**config.mk**
```make
export PLATFORM = asap7
export DESIGN_NAME = chunked_adder
export DESIGN_NICKNAME = d
export VERILOG_FILES = /design/src/rtl/chunked_adder.sv
export SDC_FILE = /design/constraint.sdc
export NUM_CORES = 1
export LEC_CHECK = 0
export BUFFER_PORTS_ARGS = -buffer_cell BUFx2_ASAP7_75t_R
export CELL_PAD_IN_SITES_DETAIL_PLACEMENT = 2
export CELL_PAD_IN_SITES_GLOBAL_PLACEMENT = 2
export CORE_MARGIN = 2
export CORE_UTILIZATION = 36
export CORNER = BC
export CTS_BUF_LIST = BUFx16f_ASAP7_75t_R
export DETAILED_ROUTE_END_ITERATION = 16
export PLACE_DENSITY = 0.78
export SETUP_SLACK_MARGIN = 40.0
export SLEW_MARGIN = 20
export SYNTH_ARGS = -nofsm -noshare
export SYNTH_HDL_FRONTEND = slang
export SYNTH_SLANG_ARGS = --single-unit
```
**constraint.sdc**
```tcl
# times in ps, capacitances in fF
create_clock -name clk -period 315 [get_ports clk]
set_input_delay 31.5 -clock clk [delete_from_list [all_inputs] [get_ports clk]]
set_output_delay 31.5 -clock clk [all_outputs]
set_load 3 [all_outputs]
```
**src/rtl/chunked_adder.sv**
```systemverilog
// Multi-cycle adder: sums two N-bit operands W bits per clock, carrying between chunks in a register.
// Define CHUNKED_ADDER_OVF_EN to add the registered signed-overflow output ovf.
module chunked_adder #(
    parameter int N = 16,
    parameter int W = 4
) (
    input  logic         clk,
    input  logic         rst,
    input  logic         in_valid,
    output logic         in_ready,
    input  logic [N-1:0] a,
    input  logic [N-1:0] b,
    input  logic         cin,
    output logic         out_valid,
    input  logic         out_ready,
    output logic [N-1:0] sum,
`ifdef CHUNKED_ADDER_OVF_EN
    output logic         ovf,
`endif
    output logic         cout
);

    localparam int CHUNKS = N / W;
    localparam int IDX_W  = (CHUNKS > 1) ? $clog2(CHUNKS) : 1;

    if (W < 1 || W > N || (N % W) != 0) begin : g_bad_cfg
        $error("chunked_adder: N must be a positive multiple of W");
    end

    typedef enum logic [1:0] {IDLE, RUN, DONE} state_t;

    state_t           state_q, state_d;
    logic [IDX_W-1:0] idx;
    logic             carry;
    logic [N-1:0]     a_r, b_r;
    logic [W-1:0]     ca, cb, s;
    logic [W:0]       chunk_sum;
    logic             c, last;

    assign ca        = a_r[int'(idx)*W +: W];
    assign cb        = b_r[int'(idx)*W +: W];
    assign chunk_sum = {1'b0, ca} + {1'b0, cb} + {{W{1'b0}}, carry};
    assign s         = chunk_sum[W-1:0];
    assign c         = chunk_sum[W];
    assign last      = (idx == IDX_W'(CHUNKS - 1));

    assign in_ready  = (state_q == IDLE) && !rst;
    assign out_valid = (state_q == DONE);

    always_ff @(posedge clk) begin
        if (rst) state_q <= IDLE;
        else     state_q <= state_d;
    end

    always_comb begin
        state_d = state_q;
        unique case (state_q)
            IDLE:    if (in_valid)  state_d = RUN;
            RUN:     if (last)      state_d = DONE;
            DONE:    if (out_ready) state_d = IDLE;
            default:                state_d = IDLE;
        endcase
    end

    always_ff @(posedge clk) begin
        if (rst) begin
            idx   <= '0;
            carry <= 1'b0;
            a_r   <= '0;
            b_r   <= '0;
            sum   <= '0;
            cout  <= 1'b0;
`ifdef CHUNKED_ADDER_OVF_EN
            ovf   <= 1'b0;
`endif
        end else begin
            if (state_q == IDLE && in_valid) begin
                a_r   <= a;
                b_r   <= b;
                carry <= cin;
                idx   <= '0;
                sum   <= '0;
                cout  <= 1'b0;
`ifdef CHUNKED_ADDER_OVF_EN
                ovf   <= 1'b0;
`endif
            end else if (state_q == RUN) begin
                sum[int'(idx)*W +: W] <= s;
                carry                 <= c;
                if (last) begin
                    idx  <= '0;
                    cout <= c;
`ifdef CHUNKED_ADDER_OVF_EN
                    // carry into the top bit recovered from its sum bit: s = a ^ b ^ cin
                    ovf  <= c ^ (s[W-1] ^ ca[W-1] ^ cb[W-1]);
`endif
                end else begin
                    idx <= idx + 1'b1;
                end
            end
        end
    end

endmodule

```
-- Word level (Yosys, flattened, before mapping)
Index checks and enable logic that the tools add are counted.
W data, S select, Z words.
- flip-flop bits (word level): 54
- output and inout port bits: 19
- $add $sub $neg: 4
- equal/unequal tests: 6
- shifts and indexed selects: 4
- multiplexer cells: 8
- reductions and logical operators: 8
- operators with widths (kind ; number):
    $neg A4 Y33 ; 1
    $shift A4 B33 Y16 const A ; 1
    $shiftx A4 B33 Y16 ; 1
    $shiftx A16 B5 Y4 ; 2
    $bwmux W16 ; 1
    $mux W2 ; 4
    $pmux W2 S3 ; 1
    $add A4 B4 Y5 ; 1
    $add A5 B1 Y5 ; 1
    $eq A2 B2 Y1 const B ; 2
    $ne A2 B2 Y1 const B ; 2
    $reduce_and A3 Y1 ; 1
    $add A2 B1 Y2 const B ; 1
    $eq A2 B1 Y1 const B ; 1
    $logic_and A1 B1 Y1 ; 2
    $logic_not A2 Y1 ; 1
    $mux W1 ; 2
    $ne A2 B1 Y1 const B ; 1
    $reduce_and A2 Y1 ; 1
    $reduce_bool A2 Y1 ; 1
    $reduce_or A2 Y1 ; 1
    $logic_not A1 Y1 ; 1

-- Logic depth before layout (Yosys ltp)
- word-level depth: 5
- depth in mapped cells: 11
- gate-level depth less buffers: 10

-- Worst setup path after synthesis
OpenSTA, ideal clock, no wires.
- path kind: register to register
- from: reg idx[1]
- to: reg cout
- library setup time: 15.2 ps
- data arrival time: 249.0 ps
- required time: 299.8 ps
- path slack: 50.8 ps
- stages on the path, launching flop included: 11
- buffers on the path: 1
- cell sequence: DFFHQNx1 BUFx2 AND2x2 AO21x1 OA21x2 FAx1 INVx1 FAx1 MAJx2 MAJx2 OA211x2
- word-level cells in the longest chain between the ends: 3
- RTL lines (item ; line ; source):
    start: declaration ; 33 ; logic [IDX_W-1:0] idx;
    start signal: assignment ; 98 ; idx <= idx + 1'b1;
    $shiftx A16 B5 Y4 (on tied branches) ; 40, 41 ;
    $add A4 B4 Y5 ; 42 ; assign chunk_sum = {1'b0, ca} + {1'b0, cb} + {{W{1'b0}}, carry};
    $add A5 B1 Y5 ; 42 ;
    end signal: assignment ; 72 ; cout <= 1'b0;
    end signal: assignment ; 83 ; cout <= 1'b0;
    end signal: assignment ; 92 ; cout <= c;
    end: declaration ; 20 ; output logic cout
Several ways; a longest one is shown, not always the timed one.
A chain may end at the register's enable or synchronous reset.

-- Final worst setup path
Ends and elaborated chain as after synthesis.

==> impl_metrics.env <==
export IMPL_regToRegEndpoint="cout$_SDFFE_PP0P_"
export IMPL_min_period_ps=259
export IMPL_critPathKind="reg2reg"
export IMPL_ys_types=28
export IMPL_cts_root_buf="BUFx16f"
export IMPL_cp_endpoint="cout$_SDFFE_PP0P_"
export IMPL_ant_nets=0
export IMPL_clock_sinks=54
export IMPL_syn_inst=295
export IMPL_die_width_um=14.3
export IMPL_seq_area_frac_synth_pct=41.0
export IMPL_p_leak_nw=29.6
export IMPL_worstSetupStartpoint="idx[1]$_SDFFE_PP0P_"
export IMPL_outcome="complete, no violations"
export IMPL_synth_net_count=334
export IMPL_slew_violations=0
export IMPL_reg2reg_slack_ps=56
export IMPL_clk_pin_slew_ps=11
export IMPL_syn_to_final_growth_pct=17.8
export IMPL_routed_via_density=6.29
export IMPL_cp_start_kind="register"
export IMPL_r2r_cells=9
export IMPL_synth_top_area_cell="DFFHQNx1"
export IMPL_grtUsagem4_pct=2.44
export IMPL_routabilityCongestion=0.556
export IMPL_cts_max_level=2
export IMPL_drt_total_wl_um=836
export IMPL_dieArea_um2=205
export IMPL_cts_buffers=5
export IMPL_cts_tree="built"
export IMPL_crit_fanout=14
export IMPL_pwr_density_cell_nw_per_um2=14500
export IMPL_final_setup_viol_count=0
export IMPL_maxCapViolations=0
export IMPL_start_util_pct=37.4
export IMPL_cts_setup_buffers=0
export IMPL_r2r_start="idx[1]$_SDFFE_PP0P_"
export IMPL_fillers=659
export IMPL_drive_gt1_share_pct=48.4
export IMPL_relSlewSlack_pct=52.9
export IMPL_first_pass_iters=4
export IMPL_clock_latency_ps=34
export IMPL_use_m2_pct=10.3
export IMPL_ys_warn_count=1
export IMPL_grtUsageTotal_pct=4.96
export IMPL_irDropWorstVdd_mv=3.62
export IMPL_wl_per_cell_um=2.01
export IMPL_endpoint_kind="register"
export IMPL_clk_path_buf_depth=2
export IMPL_min_path_type="in2reg"
export IMPL_grtUsagem3_pct=9.94
export IMPL_timing_final_crit_share_pct=82.2
export IMPL_mostFrequentLayoutCell="BUFx2"
export IMPL_row_count=37
export IMPL_drc=0
export IMPL_worst_pin_slew_ps=151
export IMPL_layout_common_cells="55 x BUFx2, 54 x OA211x2, 52 x DFFHQNx1, 46 x NAND2x1, 38 x INVx1"
export IMPL_drt_iter0_markers=157
export IMPL_finClkSkew_ps=3.27
export IMPL_hpwl_um=646
export IMPL_fin_setup_tns_ps=0
export IMPL_vias=2609
export IMPL_synth_area_leaders="DFFHQNx1 41%, OA211x2 16%, NAND2x1 10%, OR2x2 4.8%, INVx1 4.3%"
export IMPL_rsz0062_at_grt="no"
export IMPL_num_antenna_cells=0
export IMPL_synth_seq_cells=54
export IMPL_post_synth_top_area_fraction_pct=41.0
export IMPL_cp_data_arrival_time_ps=284
export IMPL_top_usage_layer="M2"
export IMPL_coreArea_um2=102
export IMPL_final_hold_violation_count=0
export IMPL_globalRouteOverflowTotal=0
export IMPL_avgSynthCellArea_um2=0.130
export IMPL_port_buffer_count=55
export IMPL_netlist_area_um2=38.4
export IMPL_whs_ps=7.08
export IMPL_grt_max_degree=37
export IMPL_die_height_um=14.3
export IMPL_final_nets=381
export IMPL_ioPinCount=56
export IMPL_max_freq_mhz=3860
export IMPL_grt_pass1_vias=2648
export IMPL_crit_required_ps=340
export IMPL_grt_pass1_wl_mm=1.35
==> critical path, cell delays in order (launching register included) <==
cell	delay [ps]
DFFHQNx2	62
AND2x2	25
AO21x1	16
OA21x2	19
FAx1	26
INVx1	15
FAx1	27
MAJx2	26
MAJx2	17
OA211x2	18
==> timing repair <==
item | in CTS | in global routing
endpoints found under the hold margin | 0 | 0
resized for setup | 1 | 1
setup endpoints to repair | 1 | 4
hold buffers | 0 | 0
==> registers in the layout (all words and copies together), names as in the netlist <==
signal,count
state_q,2
sum,16
carry,1
idx,2
a_r,16
b_r,16
cout,1
==> synthesized netlist by cell type (all sizes together) <==
library cell  number
AND2               6
AND3               4
AND4               1
AO21               7
AO22               1
AOI21              5
BUF               20
DFFHQN            54
FA                 2
INV               39
MAJ                2
NAND2             46
NOR2               3
NOR3               1
OA21               5
OA211             54
OA31               4
OAI21              2
OAI22              4
OR2               21
OR3                8
OR4                2
XNOR2              3
XOR2               1
==> per-layer routing <==
metal  wire (um)  vias up
M4            67       29
M7             0        -
M1             -     1076
M3           400      107
M5            31        0
M2           336     1397
M6             0        0
==> report_power, final <==
part | total [W] | internal [W] | switching (W)
Combinational | 0.000122 | 0.0000615 | 0.0000604
Clock | 0.000239 | 0.000146 | 0.0000930
Sequential | 0.000293 | 0.000280 | 0.0000126
Total | 0.000654 | 0.000488 | 0.000166
==> through the flow <==
| step | setup WS (ps) | cells | cell area (um2) | total power [W] | utilization, % |
|---|---|---|---|---|---|
| global route | 45.7 | 415 | 45.2 | 0.000672 | 44.1 |
| floorplan | 50.8 | 295 | 38.4 | 0.000399 | - |
| global placement | 41.3 | 409 | 43.5 | 0.000421 | 42.4 |
| detailed placement | 34.1 | 409 | 43.5 | 0.000422 | 42.4 |
| finish | 56.2 | 415 | 45.2 | 0.000654 | 44.1 |
| CTS | 48.2 | 415 | 45.2 | 0.000659 | 44.1 |
==> final cells by class <==
type / count / area, um2 / area share, %
clock buffer: 5 / 1.60 / 3.55
clock inverter: 1 / 0.0583 / 0.129
inverter: 39 / 1.72 / 3.81
multi-input combinational: 182 / 19.4 / 42.9
sequential: 54 / 15.8 / 34.9
tap: 74 / 2.16 / 4.78
timing repair buffer: 60 / 4.51 / 9.97
==> how the worst min path moves through the flow <==
stage / from / slack (ps) / cells after the start / end
6_report: rst / 7 / 2 / state_q[1]$_SDFFE_PP0P_
3_5_place_dp: sum[14]$_SDFFE_PP0P_ / 36 / 1 / sum[14]$_SDFFE_PP0P_
4_1_cts: rst / 8 / 2 / state_q[1]$_SDFFE_PP0P_
3_3_place_gp: sum[6]$_SDFFE_PP0P_ / 35 / 1 / sum[6]$_SDFFE_PP0P_
2_1_floorplan: rst / 26 / 1 / state_q[1]$_SDFFE_PP0P_
5_1_grt: rst / 8 / 2 / state_q[1]$_SDFFE_PP0P_
==> cell families (layout without fill, tap and decap cells) <==
| group | after synthesis | count (layout) | synth area share (%) |
|---|---|---|---|
| compound gates | 82 | 82 | 25.7 |
| buf+inv | 59 | 105 | 8.48 |
| flops | 54 | 54 | 41.0 |
| xor+xnor | 4 | 4 | 1.75 |
| simple gates | 92 | 92 | 21.3 |
| fa+ha+maj | 4 | 4 | 1.75 |
(Power assumes the default switching activity.)
